File: config.mk
export PLATFORM = ihp-sg13g2
export DESIGN_NAME = float8_dot_accumulator
export DESIGN_NICKNAME = d
export VERILOG_FILES = /design/src/rtl/float8_dot_accumulator.sv
export SDC_FILE = /design/constraint.sdc
export NUM_CORES = 1
export LEC_CHECK = 0
export BUFFER_PORTS_ARGS = -buffer_cell sg13g2_buf_4
export CORE_ASPECT_RATIO = 0.5
export CORE_MARGIN = 35
export CORE_UTILIZATION = 35
export CTS_BUF_LIST = sg13g2_buf_16
export DETAILED_ROUTE_END_ITERATION = 6
export PLACE_DENSITY = 0.58
export SYNTH_ARGS = -nofsm -noshare
export SYNTH_HDL_FRONTEND = slang
export SYNTH_SLANG_ARGS = --single-unit
File: constraint.sdc
create_clock -name iClk -period 8.66 [get_ports iClk]
set_clock_uncertainty 0.2 [all_clocks]
set_input_delay 0.866 -clock iClk [delete_from_list [all_inputs] [get_ports iClk]]
set_output_delay 0.866 -clock iClk [all_outputs]
set_load 0.01 [all_outputs]
File: src/rtl/float8_dot_accumulator.sv
// Float8 dot-product accumulator: sums a stream of Float8 products plus a bias
// in exact signed fixed point, then normalises and truncates the sum to one Float8 result.
module float8_dot_accumulator #(
  parameter int unsigned MAX_LEN = 1024,
  parameter int unsigned LEN_W   = $clog2(MAX_LEN + 1),
  parameter int unsigned ACC_W   = 20 + $clog2(MAX_LEN)
) (
  input  logic             iClk,
  input  logic             iRst_n,
  input  logic             iStart,
  input  logic [LEN_W-1:0] iLen,
  input  logic [7:0]       iBias,
  input  logic             iProdValid,
  input  logic [7:0]       iProd,
  input  logic             iProdOvf,
  output logic             oProdReady,
  output logic             oBusy,
  output logic             oValid,
  input  logic             iResultReady,
  output logic [7:0]       oResult,
  output logic             oOverflow
);

  localparam int unsigned LEAD_W = $clog2(ACC_W);

  localparam logic [1:0] IDLE  = 2'd0;
  localparam logic [1:0] ACCUM = 2'd1;
  localparam logic [1:0] NORM  = 2'd2;
  localparam logic [1:0] DONE  = 2'd3;

  logic [1:0]       state;
  logic [1:0]       state_n;
  logic [ACC_W-1:0] acc;
  logic [LEN_W-1:0] cnt;
  logic             sticky;
  logic             ovf_sign;

  logic             accept;
  logic             acc_neg;
  logic [ACC_W-1:0] acc_abs;
  logic [LEAD_W-1:0] lead;
  logic [3:0]       norm_exp;
  logic [2:0]       norm_mant;
  logic [7:0]       norm_result;
  logic             norm_ovf;

  // Exact Float8 to fixed-point conversion (LSB weight 2^-10), two's complement.
  function automatic logic [ACC_W-1:0] fix8(input logic [7:0] f);
    logic [ACC_W-1:0] mag;
    mag = ACC_W'({1'b1, f[2:0]}) << f[6:3];
    if (f[6:0] == 7'd0) begin
      mag = '0;
    end
    return f[7] ? (~mag + ACC_W'(1)) : mag;
  endfunction

  assign accept = iProdValid && (state == ACCUM);

  // State register.
  always_ff @(posedge iClk) begin
    if (!iRst_n) begin
      state <= IDLE;
    end else begin
      state <= state_n;
    end
  end

  // Next-state logic.
  always_comb begin
    state_n = state;
    case (state)
      IDLE:    if (iStart) state_n = (iLen == '0) ? NORM : ACCUM;
      ACCUM:   if (accept && (cnt == LEN_W'(1))) state_n = NORM;
      NORM:    state_n = DONE;
      DONE:    if (iResultReady) state_n = IDLE;
      default: state_n = IDLE;
    endcase
  end

  // Normalise |acc| into a truncated Float8 with saturation and flush-to-zero.
  always_comb begin
    acc_neg = acc[ACC_W-1];
    acc_abs = acc_neg ? (~acc + ACC_W'(1)) : acc;
    lead    = '0;
    for (int i = 0; i < ACC_W; i++) begin
      if (acc_abs[i]) lead = LEAD_W'(i);
    end
    norm_exp  = 4'(lead - LEAD_W'(3));
    norm_mant = 3'(acc_abs >> (lead - LEAD_W'(3)));
    norm_result = {acc_neg, norm_exp, norm_mant};
    norm_ovf    = 1'b0;
    if (sticky) begin
      norm_result = {ovf_sign, 7'h7F};
      norm_ovf    = 1'b1;
    end else if (lead < LEAD_W'(3)) begin
      norm_result = 8'h00;
    end else if (lead > LEAD_W'(18)) begin
      norm_result = {acc_neg, 7'h7F};
      norm_ovf    = 1'b1;
    end
  end

  // Accumulator, product counter and overflow tracking.
  always_ff @(posedge iClk) begin
    if (!iRst_n) begin
      acc      <= '0;
      cnt      <= '0;
      sticky   <= 1'b0;
      ovf_sign <= 1'b0;
    end else if ((state == IDLE) && iStart) begin
      acc      <= fix8(iBias);
      cnt      <= iLen;
      sticky   <= 1'b0;
      ovf_sign <= 1'b0;
    end else if (accept) begin
      cnt <= cnt - LEN_W'(1);
      if (iProdOvf) begin
        sticky <= 1'b1;
        if (!sticky) ovf_sign <= iProd[7];
      end else begin
        acc <= acc + fix8(iProd);
      end
    end
  end

  // Registered handshake/status outputs follow the upcoming state; result captured in NORM.
  always_ff @(posedge iClk) begin
    if (!iRst_n) begin
      oProdReady <= 1'b0;
      oBusy      <= 1'b0;
      oValid     <= 1'b0;
      oResult    <= 8'h00;
      oOverflow  <= 1'b0;
    end else begin
      oProdReady <= (state_n == ACCUM);
      oBusy      <= (state_n != IDLE);
      oValid     <= (state_n == DONE);
      if (state == NORM) begin
        oResult   <= norm_result;
        oOverflow <= norm_ovf;
      end
    end
  end

endmodule
* Yosys cells after proc, flatten, opt, wreduce, memory -nomap -nowiden
Index checks and enable logic that the tools add are counted.
** Word-level totals
- Output and inout port bits :: 12
- Bits in registers :: 57
** Cells by class
- Eq/ne operators :: 7
- Reductions and logical operators :: 13
- Order comparisons :: 2
- $add $sub $neg :: 6
- Shift-type cells :: 3
- Muxes and demuxes :: 56
- Bitwise gates (word level) :: 5
** Operators with widths (number)
- $mux 30 :: 14
- $mux 5 :: 28
- $add 30x1->30 const B :: 3
- $not 30->30 :: 3
- $shl 4x4->30 :: 2
- $add 30x30->30 :: 1
- $shr 30x5->3 :: 1
- $mux 11 :: 2
- $mux 8 :: 2
- $logic_not 7->1 :: 2
- $eq 11x1->1 const B :: 1
- $logic_not 11->1 :: 1
- $sub 11x1->11 const B :: 1
- $mux 2 :: 4
- $pmux 2 s4 :: 1
- $mux 7 :: 1
- $eq 2x2->1 const B :: 3
- $gt 5x5->1 const B :: 1
- $lt 5x2->1 const B :: 1
- $sub 5x2->5 const B :: 1
- $eq 2x1->1 const B :: 2
- $mux 1 :: 4
- $reduce_and 2->1 :: 2
- $reduce_bool 2->1 :: 2
- other kinds (6) :: 9

* Logic depth before layout (Yosys ltp)
Gate-level depths: netlist (run 1).
- Depth after elaboration :: 37
- Mapped depth :: 22

* Least setup slack after synthesis (run 1)
OpenSTA, ideal clock, no wires.
- Path type :: input port to flip-flop
- Start point :: input iProd[1]
- End point :: register acc[28]
- Path slack :: 5.045 ns
- Stages on the path :: 20
- Data arrival time :: 3.285 ns
- Setup time :: 0.130 ns
- Path buffers :: 6
- Cells stage by stage :: buf_2 mux2_1 mux2_1 buf_2 and2_1 buf_1 nor4_1 buf_4 a221oi_1 or4_1 buf_2 nor3_1 a22oi_1 a21o_1 a221oi_1 nor3_2 buf_8 a221oi_1 mux2_1 nor3_1
** Between the ends
- Word-level cells in the longest chain between the ends :: 13
- Elaborated cells between the ends (all ways) :: 14
- Classes of those cells :: 2 x add/sub; 1 x shift; 9 x mux; 1 x bitwise; 1 x reduce/logical
** RTL lines
- start: declaration :: RTL line 14 : input logic [7:0] iProd,
- $shl 4x4->30 or $logic_not 7->1 (tied branches) :: RTL line 50, 51
- $mux 30 (*) :: RTL line 51 : if (f[6:0] == 7'd0) begin
- $mux 30 (*) :: RTL line 117 : if (iProdOvf) begin
- $mux 30 (*) :: RTL line 115 : end else if (accept) begin
- $mux 30 (*) :: RTL line 110 : end else if ((state == IDLE) && iStart) begin
- $mux 30 (*) :: RTL line 105 : if (!iRst_n) begin
- $not 30->30 :: RTL line 54 : return f[7] ? (~mag + ACC_W'(1)) : mag;
- $add 30x1->30 :: RTL line 54
- $mux 30 (*) :: RTL line 54
- $add 30x30->30 (*) :: RTL line 121 : acc <= acc + fix8(iProd);
- $mux 30 (*) :: RTL line 117
- $mux 30 (*) :: RTL line 115
- $mux 30 (*) :: RTL line 110
- end signal: assignment :: RTL line 111 : acc <= fix8(iBias);
- end signal: assignment :: RTL line 121
- end: declaration :: RTL line 33 : logic [ACC_W-1:0] acc;
Every way passes the cells marked *; elsewhere a longest branch is shown, timed or not. The select of a mux whose other input is x is not followed.
A chain may end at the register's enable or synchronous reset.

* Final worst setup path (run 1)
- Start point :: input iProd[4]
- End point :: register acc[21]
Same word-level chain as after synthesis.

==> results by group, run 1 <==
Setup path
  – WS Path Type: in2reg
  – Worst Setup End Kind: flop
  – Critical Path AT: 4.25 ns
  – Crit path launch type: input pin
  – Req. time, crit path: 8.53 ns
  – Crit Path Max Fanout: 8

Finish
  – Cell area after layout: 0.0169 mm²
  – Nets: 1,460
  – Antenna cells: 0
  – Finished Layout Cells: 1,432
  – Synth-to-Final Area Change: 7.34%
  – Share of cells above drive strength 1: 0.0622

Route
  – Final WL: 40,000 µm
  – DR WL/cell: 27.9 µm
  – Vias per cell: 6.70
  – DR iter-0 viols: 560
  – Drt pass-1 iters: 4
  – Vias: 9,593
  – Routed wl Metal3: 19,200 µm
  – Number of remaining DRC errors: 0
  – Final ANT Viol Nets: 0
  – Routed length on Metal4: 1600 µm
  – WL Metal2: 19,100 µm

Timing
  – Min Tclk post-route: 4.38 ns
  – Unrepaired setup endpoints after global routing: no
  – Slew @ Worst Pin: 0.476 ns
  – Hold WS: 0.104 ns
  – Setup TNS: 0 ns
  – Setup WS post-layout: 4.28 ns
  – Final hold violation count: 0
  – Max-slew violations: 0
  – Max-fanout violation count: 1
  – Max-Slew Margin vs Limit: 0.810
  – F_max: 228 MHz
  – Count of final setup violators: 0
  – Period utilization: 0.506

Clock tree
  – CTS buffer count: 17
  – Root buffer cell: buf_16
  – Clk Latency, worst-skew pair: 0.22 ns
  – Clock sinks: 57
  – CTS hold repair buffers: 0
  – H-tree depth: 4
  – Clock slew at reported path FFs: 0.03 ns
  – Post-CTS Resized: 0
  – CTS tree: done
  – Clock buffer depth: 2
  – Number of post-CTS setup repair buffers: 0

Hold path
  – HP Class: reg2reg

Placement
  – Port-buffer cells: 44
  – DP HPWL: 33,100 µm
  – Placed Cells incl. Taps: 1,408
  – Pre-CTS setup slack: 4.15 ns
  – Total placed instance area: 0.0161 mm²
  – Routability cong.: 0.494

Power
  – Max VDD drop: 0.00511 V
  – Sw Ratio: 0.321
  – P per Cell Area: 75.4 mW/mm²
  – P_int: 0.000862 W
  – Sequential Power Share: 0.317
  – Leakage dissipation: 1700 nW
  – Comb power frac: 0.373
  – NetSw: 0.000408 W
  – Clock Power Share: 0.311

Global route
  – First-pass GRT wire length: 61,400 µm
  – Global-route usage over all layers: 0.0621
  – Initial antenna violation count: 0
  – Vias in the first global route: 9,548
  – Total grt overflow: 0
  – Largest net degree at the start of global routing: 17

Synth
  – Synth Instances: 1,336
  – Mapped Area: 0.0157 mm²
  – Count leader, synth: nand2_1
  – Syn_area_per_cell: 11.8 µm²
  – Top cells by count, synth: 150 x nand2_1, 138 x o21ai_1, 128 x nor2_1, 91 x a21oi_1, 76 x buf_1
  – Top cells by area, synth: dfrbpq_1 18%, o21ai_1 8.0%, nand2_1 6.9%
  – Syn. warnings: 1
  – Register area share after synthesis: 0.178
  – Top-area cell type share of the netlist area: 0.178
  – Synth cell types: 43
  – Synthesized flop and latch total: 57
  – Cell type with the largest total area after synthesis: dfrbpq_1
  – Main flop type after synthesis: dfrbpq_1

Die
  – Std cell rows: 38
  – Initial Util: 0.365
  – TAP cells: 0
  – # IOs: 45
  – Die width: 370 µm
  – Core Area: 0.0430 mm²
  – Die Span Y: 220 µm
  – DIE AREA: 0.0813 mm²

Run status
  – Status: finished, violations left
  – Failing checks: max-fanout violations

Run
  – Max_cap viols: 0
routing by layer:
layer | track usage | up-vias | share of wire
Metal1 | - | 4829 | -
Metal4 | 0.000206 | 0 | 0.040
Metal2 | 0.142 | 4432 | 0.48
Metal5 | 0 | - | 0
Metal3 | 0.109 | 332 | 0.48
sequential cells by signal, indices dropped and copies added (netlist names):
name	count
acc	30
oProdReady	1
oValid	1
oBusy	1
state	2
oResult	8
sticky	1
oOverflow	1
cnt	11
ovf_sign	1
cell families after synthesis:
logic type | Yosys count | share of synthesized area
xor+xnor | 79 | 0.0730
other cells | 1 | 0.000462
compound gates | 355 | 0.236
simple gates | 607 | 0.342
buf+inv | 190 | 0.113
flops | 57 | 0.178
mux | 47 | 0.0584
power by group through the flow:
stage / Sequential [W] / Combinational (W) / Clock [W]
2_1_floorplan: 0.000391 / 0.000398 / 0
3_3_place_gp: 0.000404 / 0.000458 / 0
3_5_place_dp: 0.000405 / 0.000465 / 0
4_1_cts: 0.000402 / 0.000468 / 0.000400
5_1_grt: 0.000405 / 0.000519 / 0.000412
6_report: 0.000403 / 0.000474 / 0.000395
final cells by class:
cell class | count | area (µm²)
Fill cell | 2829 | 26200
Multi-Input combinational cell | 1088 | 11100
Sequential cell | 57 | 2790
Timing Repair Buffer | 146 | 1380
Clock buffer | 17 | 771
Tie cell | 57 | 414
Inverter | 60 | 339
Clock inverter | 7 | 38.1
cells in the final DEF, fill, tap and decap left out, types with 2 or more instances in the layout:
master / count
nor3_1: 54
or2_1: 19
and4_1: 6
nand3b_1: 17
mux2_1: 41
buf_16: 17
mux4_1: 3
nor2b_1: 34
a22oi_1: 39
nor3_2: 7
nand3_1: 47
dfrbpq_1: 57
nor2_2: 4
o21ai_1: 138
and2_1: 42
tiehi: 57
xor2_1: 18
mux2_2: 3
or3_1: 7
nand2b_1: 30
inv_1: 62
and3_1: 19
xnor2_1: 61
buf_1: 102
nor2_1: 128
nor4_1: 14
nor2b_2: 3
nand2_1: 150
buf_4: 44
a21o_1: 33
or4_1: 2
a221oi_1: 53
nand4_1: 19
nor4_2: 2
inv_2: 4
a21oi_1: 91
critical path, cell delays in order:
cell	delay (ns)
buf_4	0.07
buf_1	0.13
buf_1	0.16
nor2_2	0.15
nand3_1	0.19
a21oi_2	0.14
o21ai_1	0.19
nor4_1	0.30
buf_1	0.23
o21ai_1	0.10
a221oi_1	0.18
and2_1	0.16
o21ai_1	0.10
a221oi_1	0.15
a21o_1	0.15
a221oi_1	0.10
nor3_2	0.14
buf_1	0.26
mux2_1	0.23
a21o_1	0.12
a221oi_1	0.12
metrics by stage:
step | utilization | power (W)
2_1_floorplan | - | 0.000789
3_3_place_gp | 0.373 | 0.000863
3_5_place_dp | 0.373 | 0.000870
4_1_cts | 0.392 | 0.00127
5_1_grt | 0.392 | 0.00134
6_report | 0.392 | 0.00127
worst paths after layout:
| check | startpoint | to | slack, ns | depth (start not counted) |
|---|---|---|---|---|
| worst max register to register | acc[0] | oResult[0] | 5.13 | 16 |
| worst min register to register | oResult[6] | oResult[6] | 0.10 | 2 |
| worst min-delay path | oResult[6] | oResult[6] | 0.10 | 2 |
| worst max-delay path | iProd[4] | acc[21] | 4.28 | 21 |
No activity file was read; power rests on OpenSTA's default activity.
==> run 2: changes to the inputs <==
- clock period: 8.66 -> 4.49 ns (I/O delays scaled with it)
==> run 2 against run 1 <==
The run still ends with max-fanout violations unresolved; die area did not move; sequential share of layout area barely moved; utilization barely moved; first-iteration DRC count rose by 5.2%; final cell count barely moved; worst hold slack got worse by 0.0017 ns; largest cell class unchanged.
==> results by group, run 2 (synthesis gave the netlist of run 1 again) <==
Die
  – Initial Util: 0.365
  – TAP cells: 0
  – Core Area: 0.0430 mm²
  – Die Span Y: 220 µm
  – DIE AREA: 0.0813 mm²
  – Die width: 370 µm
  – # IOs: 45
  – Std cell rows: 38

Route
  – Routed length on Metal4: 1890 µm
  – Routed wl Metal3: 19,100 µm
  – Number of remaining DRC errors: 0
  – DR iter-0 viols: 589
  – Final ANT Viol Nets: 0
  – Drt pass-1 iters: 5
  – DR WL/cell: 27.9 µm
  – Vias per cell: 6.74
  – Vias: 9,665
  – Final WL: 40,000 µm
  – WL Metal2: 18,900 µm

Run status
  – Status: finished, violations left
  – Failing checks: max-fanout violations

Clock tree
  – CTS tree: done
  – CTS buffer count: 17
  – Root buffer cell: buf_16
  – Clock buffer depth: 2
  – H-tree depth: 4
  – Clock slew at reported path FFs: 0.02 ns
  – CTS hold repair buffers: 0
  – Clock sinks: 57
  – Post-CTS Resized: 0
  – Clk Latency, worst-skew pair: 0.22 ns
  – Number of post-CTS setup repair buffers: 0

Finish
  – Share of cells above drive strength 1: 0.0628
  – Synth-to-Final Area Change: 7.40%
  – Largest Register: acc
  – Antenna cells: 0
  – Nets: 1,461
  – Commonest non-fill, non-tap cell in the layout: nand2_1
  – Most frequent cells in the layout: 150 x nand2_1, 138 x o21ai_1, 128 x nor2_1, 102 x buf_1, 91 x a21oi_1
  – Max FFs per register: 30
  – Top Registers: acc (30), cnt (11), oResult (8)

Run
  – Max_cap viols: 0

Global route
  – First-pass GRT wire length: 62,500 µm
  – Total grt overflow: 0
  – Global-route usage over all layers: 0.0631
  – Largest net degree at the start of global routing: 17
  – Initial antenna violation count: 0
  – Vias in the first global route: 9,587

Timing
  – Period utilization: 0.927
  – Setup WS post-layout: 0.330 ns
  – Max-slew violations: 0
  – Max-Slew Margin vs Limit: 0.731
  – Final hold violation count: 0
  – F_max: 240 MHz
  – Setup TNS: 0 ns
  – Slew @ Worst Pin: 0.674 ns
  – Min Tclk post-route: 4.16 ns
  – Count of final setup violators: 0
  – Unrepaired setup endpoints after global routing: no
  – Max-fanout violation count: 1

Setup path
  – WS Path Type: in2reg
  – Reg-to-reg endpoint: oResult[1]
  – Req. time, crit path: 4.36 ns
  – Worst Setup End Kind: flop
  – Worst r2r src: acc[0]
  – Crit Path Max Fanout: 8
  – R2r setup slk: 0.76 ns
  – Crit path launch type: input pin
  – Critical Path AT: 4.03 ns
  – Reg2Reg Depth: 16

Placement
  – DP HPWL: 33,100 µm
  – Port-buffer cells: 44
  – Pre-CTS setup slack: 0.266 ns
  – Routability cong.: 0.496

Hold path
  – Hold_sp: oResult[6]
  – Hold Crit Depth: 2
  – HP Class: reg2reg
  – Hold EP: oResult[6]

Power
  – Max VDD drop: 0.00662 V
  – Final Power: 0.00246 W
  – Leakage dissipation: 1700 nW
  – P per Cell Area: 146 mW/mm²
[run 2: cell count changes in the layout (fill, tap and decap cells not counted), sizes merged]
cell	change
buf	+1
[run 2: layer usage]
| layer | vias up | GRT usage | share of wire |
|---|---|---|---|
| Metal1 | 4830 | - | - |
| Metal2 | 4465 | 0.145 | 0.47 |
| Metal3 | 358 | 0.111 | 0.48 |
| Metal4 | 12 | 0.0000516 | 0.047 |
| Metal5 | - | 0 | 0.0017 |
[run 2: final cells by class]
| cell class | count | area [µm²] |
|---|---|---|
| sequential | 57 | 2790 |
| fill | 2859 | 26100 |
| timing repair buffer | 147 | 1390 |
| clock inverter | 7 | 38.1 |
| clock buffer | 17 | 771 |
| tie | 57 | 414 |
| multi-input combinational | 1088 | 11100 |
| inverter | 60 | 339 |
[run 2: critical path, cell delays in order]
cell,delay [ns]
buf_4,0.09
buf_1,0.15
mux2_1,0.24
mux2_1,0.22
and2_1,0.17
nor4_1,0.58
and4_1,0.33
a21oi_1,0.09
a221oi_1,0.43
nand2_1,0.23
inv_1,0.09
a221oi_1,0.06
nor3_2,0.17
buf_1,0.27
mux2_1,0.23
a21o_1,0.12
a221oi_1,0.11
[run 2: stage by stage]
stage,std cells,area (µm²),utilization,hold WS (ns)
floorplan,1392,16100,-,0.0885
global placement,1409,16100,0.374,0.0908
detailed placement,1409,16100,0.374,0.0996
CTS,1433,16900,0.392,0.106
global route,1433,16900,0.392,0.131
finish,1433,16900,0.392,0.103
[run 2: power breakdown]
group	switching, W	total (W)	internal, W
clock network	0.000215	0.000765	0.000549
registers	0.0000359	0.000775	0.000739
logic	0.000545	0.000920	0.000376
total	0.000795	0.00246	0.00166
[run 2: worst max-delay path by stage]
stage	start	end	cells after the start
floorplan	iProd[1]	acc[28]	20
global placement	iProd[3]	acc[24]	17
detailed placement	iProd[3]	acc[24]	16
CTS	iProd[3]	acc[24]	17
global route	iProd[3]	acc[26]	17
finish	iProd[3]	acc[24]	17
==> run 3: changes to the inputs <==
- clock period: 4.49 -> 5.4 ns (I/O delays scaled with it)
==> run 3 against run 2 <==
Non-clock buffer count fell by 2; power fell by 17%; first-iteration DRC count fell by 9.7%; clock power fell by 17%; largest cell class unchanged; critical endpoint unchanged; via count rose by 0.51%; count of clock-buffer cells in the layout did not move; global-route usage barely moved; cell area barely moved; utilization barely moved; wire length rose by 0.44%; critical path depth rose by 2; flip-flop and latch count did not move; the run still ends with max-fanout violations unresolved; critical path type unchanged.
==> results by group, run 3 (synthesis gave the netlist of run 1 again) <==
Timing
  – Max-slew violations: 0
  – Slew @ Worst Pin: 0.517 ns
  – Max-Slew Margin vs Limit: 0.794
  – Unrepaired setup endpoints after global routing: no
  – Period utilization: 0.768
  – Setup TNS: 0 ns
  – Final hold violation count: 0
  – Min Tclk post-route: 4.15 ns
  – Max-fanout violation count: 1
  – F_max: 241 MHz
  – Count of final setup violators: 0
  – Hold WS: 0.0979 ns

Power
  – Leakage dissipation: 1700 nW
  – Final Power: 0.00204 W
  – Max VDD drop: 0.00253 V
  – P per Cell Area: 121 mW/mm²

Hold path
  – Hold EP: oResult[6]
  – Hold Crit Depth: 2
  – Hold_sp: oResult[6]
  – HP Class: reg2reg

Clock tree
  – Number of post-CTS setup repair buffers: 0
  – Root buffer cell: buf_16
  – Clk Latency, worst-skew pair: 0.22 ns
  – Clock sinks: 57
  – Clock buffer depth: 2
  – CTS tree: done
  – CTS hold repair buffers: 0
  – Clock slew at reported path FFs: 0.02 ns
  – H-tree depth: 4
  – CTS buffer count: 17
  – Post-CTS Resized: 0

Global route
  – Grt Metal4 use: 0.00124
  – Initial antenna violation count: 0
  – Vias in the first global route: 9,772
  – Metal3 Use GR: 0.110
  – Global-route usage over all layers: 0.0629
  – Total grt overflow: 0
  – First-pass GRT wire length: 62,400 µm
  – Metal2 Usage GRT: 0.143
  – Most Crowded Layer GR: Metal2
  – Largest net degree at the start of global routing: 17

Setup path
  – Worst Path Buf+Inv: 5
  – Crit path largest cell delay: 0.44 ns
  – CP max-delay cell: a221oi_1
  – Reg-to-reg endpoint: oResult[0]
  – WS Path Type: in2reg
  – Critical Path AT: 4.02 ns
  – Crit path launch type: input pin
  – R2r setup slk: 1.86 ns
  – Req. time, crit path: 5.27 ns
  – Worst Setup End Kind: flop
  – Critical path cell sequence: buf_4 > buf_1 > buf_1 > nor2_2 > nand3_1 > a21oi_2 > o21ai_1 > nor4_1 > and4_1 > a21oi_1 > a221oi_1 > nand2_1 > inv_1 > a221oi_1 > nor3_2 > buf_1 > mux2_1 > a21o_1 > a221oi_1
  – Reg2Reg Depth: 15
  – Crit Path Max Fanout: 8
  – CP delay by family, top: simple AND/OR/NAND/NOR gates
  – Worst r2r src: acc[0]

Route
  – DR WL/cell: 28.1 µm
  – Final ANT Viol Nets: 0
  – DR iter-0 viols: 532
  – Drt pass-1 iters: 5
  – Final WL: 40,100 µm
  – Vias per cell: 6.79
  – Vias: 9,714
  – Number of remaining DRC errors: 0

Finish
  – Antenna cells: 0
  – Fillers: 2,837
  – Share of cells above drive strength 1: 0.0622
  – Cell area after layout: 0.0169 mm²
  – Max FFs per register: 30
  – Register Area: 0.00279 mm²
  – Largest Register: acc
  – Area of the multi-input gates: 0.0111 mm²
  – Most frequent cells in the layout: 150 x nand2_1, 138 x o21ai_1, 128 x nor2_1, 101 x buf_1, 91 x a21oi_1
  – Commonest non-fill, non-tap cell in the layout: nand2_1
  – Util after Layout: 0.392
  – Nets: 1,459
  – Top Registers: acc (30), cnt (11), oResult (8)
  – Synth-to-Final Area Change: 7.30%

Placement
  – DP HPWL: 33,100 µm
  – Routability cong.: 0.491
  – Total placed instance area: 0.0161 mm²
  – Port-buffer cells: 44

Run status
  – Status: finished, violations left
  – Failing checks: max-fanout violations

Run
  – Max_cap viols: 0

Die
  – DIE AREA: 0.0813 mm²
  – # IOs: 45
  – Die width: 370 µm
  – TAP cells: 0
  – Core Area: 0.0430 mm²
  – Std cell rows: 38
  – Initial Util: 0.365
  – Die Span Y: 220 µm
run 3: cell count changes in the layout (fill, tap and decap cells not counted), sizes merged:
cell  previous run  this run
buf            164       162
run 3: cell type report:
| type | instances | share of cell area |
|---|---|---|
| Multi-Input combinational cell | 1088 | 0.660 |
| Clock inverter | 7 | 0.00226 |
| Clock buffer | 17 | 0.0457 |
| Sequential cell | 57 | 0.166 |
| Timing Repair Buffer | 145 | 0.0813 |
| Tie cell | 57 | 0.0245 |
| Inverter | 60 | 0.0201 |
run 3: worst reg2reg max path, stage by stage (launching register included):
cell,delay (ns)
dfrbpq_1,0.28
nor4_2,0.37
and4_1,0.31
and3_1,0.25
nand4_1,0.28
nand2_1,0.11
a21oi_1,0.11
or2_1,0.14
o21ai_1,0.36
buf_1,0.27
buf_1,0.20
nand2_1,0.12
o21ai_1,0.06
a21oi_1,0.08
a221oi_1,0.20
nor3_1,0.08
run 3: worst max-delay path by stage:
| stage | from | end | depth (start not counted) |
|---|---|---|---|
| after floorplan | iProd[1] | acc[28] | 20 |
| after global placement | iProd[3] | acc[24] | 19 |
| after detailed placement | iProd[4] | acc[24] | 21 |
| after CTS | iProd[4] | acc[24] | 21 |
| after global routing | iProd[4] | acc[21] | 21 |
| final | iProd[4] | acc[24] | 19 |
run 3: where the power goes:
group | total, W | internal [W] | switching, W
combinational | 0.000760 | 0.000312 | 0.000448
clock | 0.000636 | 0.000457 | 0.000178
sequential | 0.000646 | 0.000614 | 0.0000318
total | 0.00204 | 0.00138 | 0.000658
run 3: per-stage QoR:
stage	setup slack [ns]	cells
2_1_floorplan	2.11	1392
3_3_place_gp	1.25	1407
3_5_place_dp	1.19	1407
4_1_cts	1.41	1431
5_1_grt	1.05	1431
6_report	1.25	1431
run 3: layer usage:
| metal | vias to the layer above | routed length [µm] | part of all wire |
|---|---|---|---|
| Metal5 | - | 71 | 0.0018 |
| Metal3 | 337 | 19200 | 0.48 |
| Metal2 | 4538 | 19000 | 0.47 |
| Metal1 | 4828 | - | - |
| Metal4 | 11 | 1830 | 0.046 |
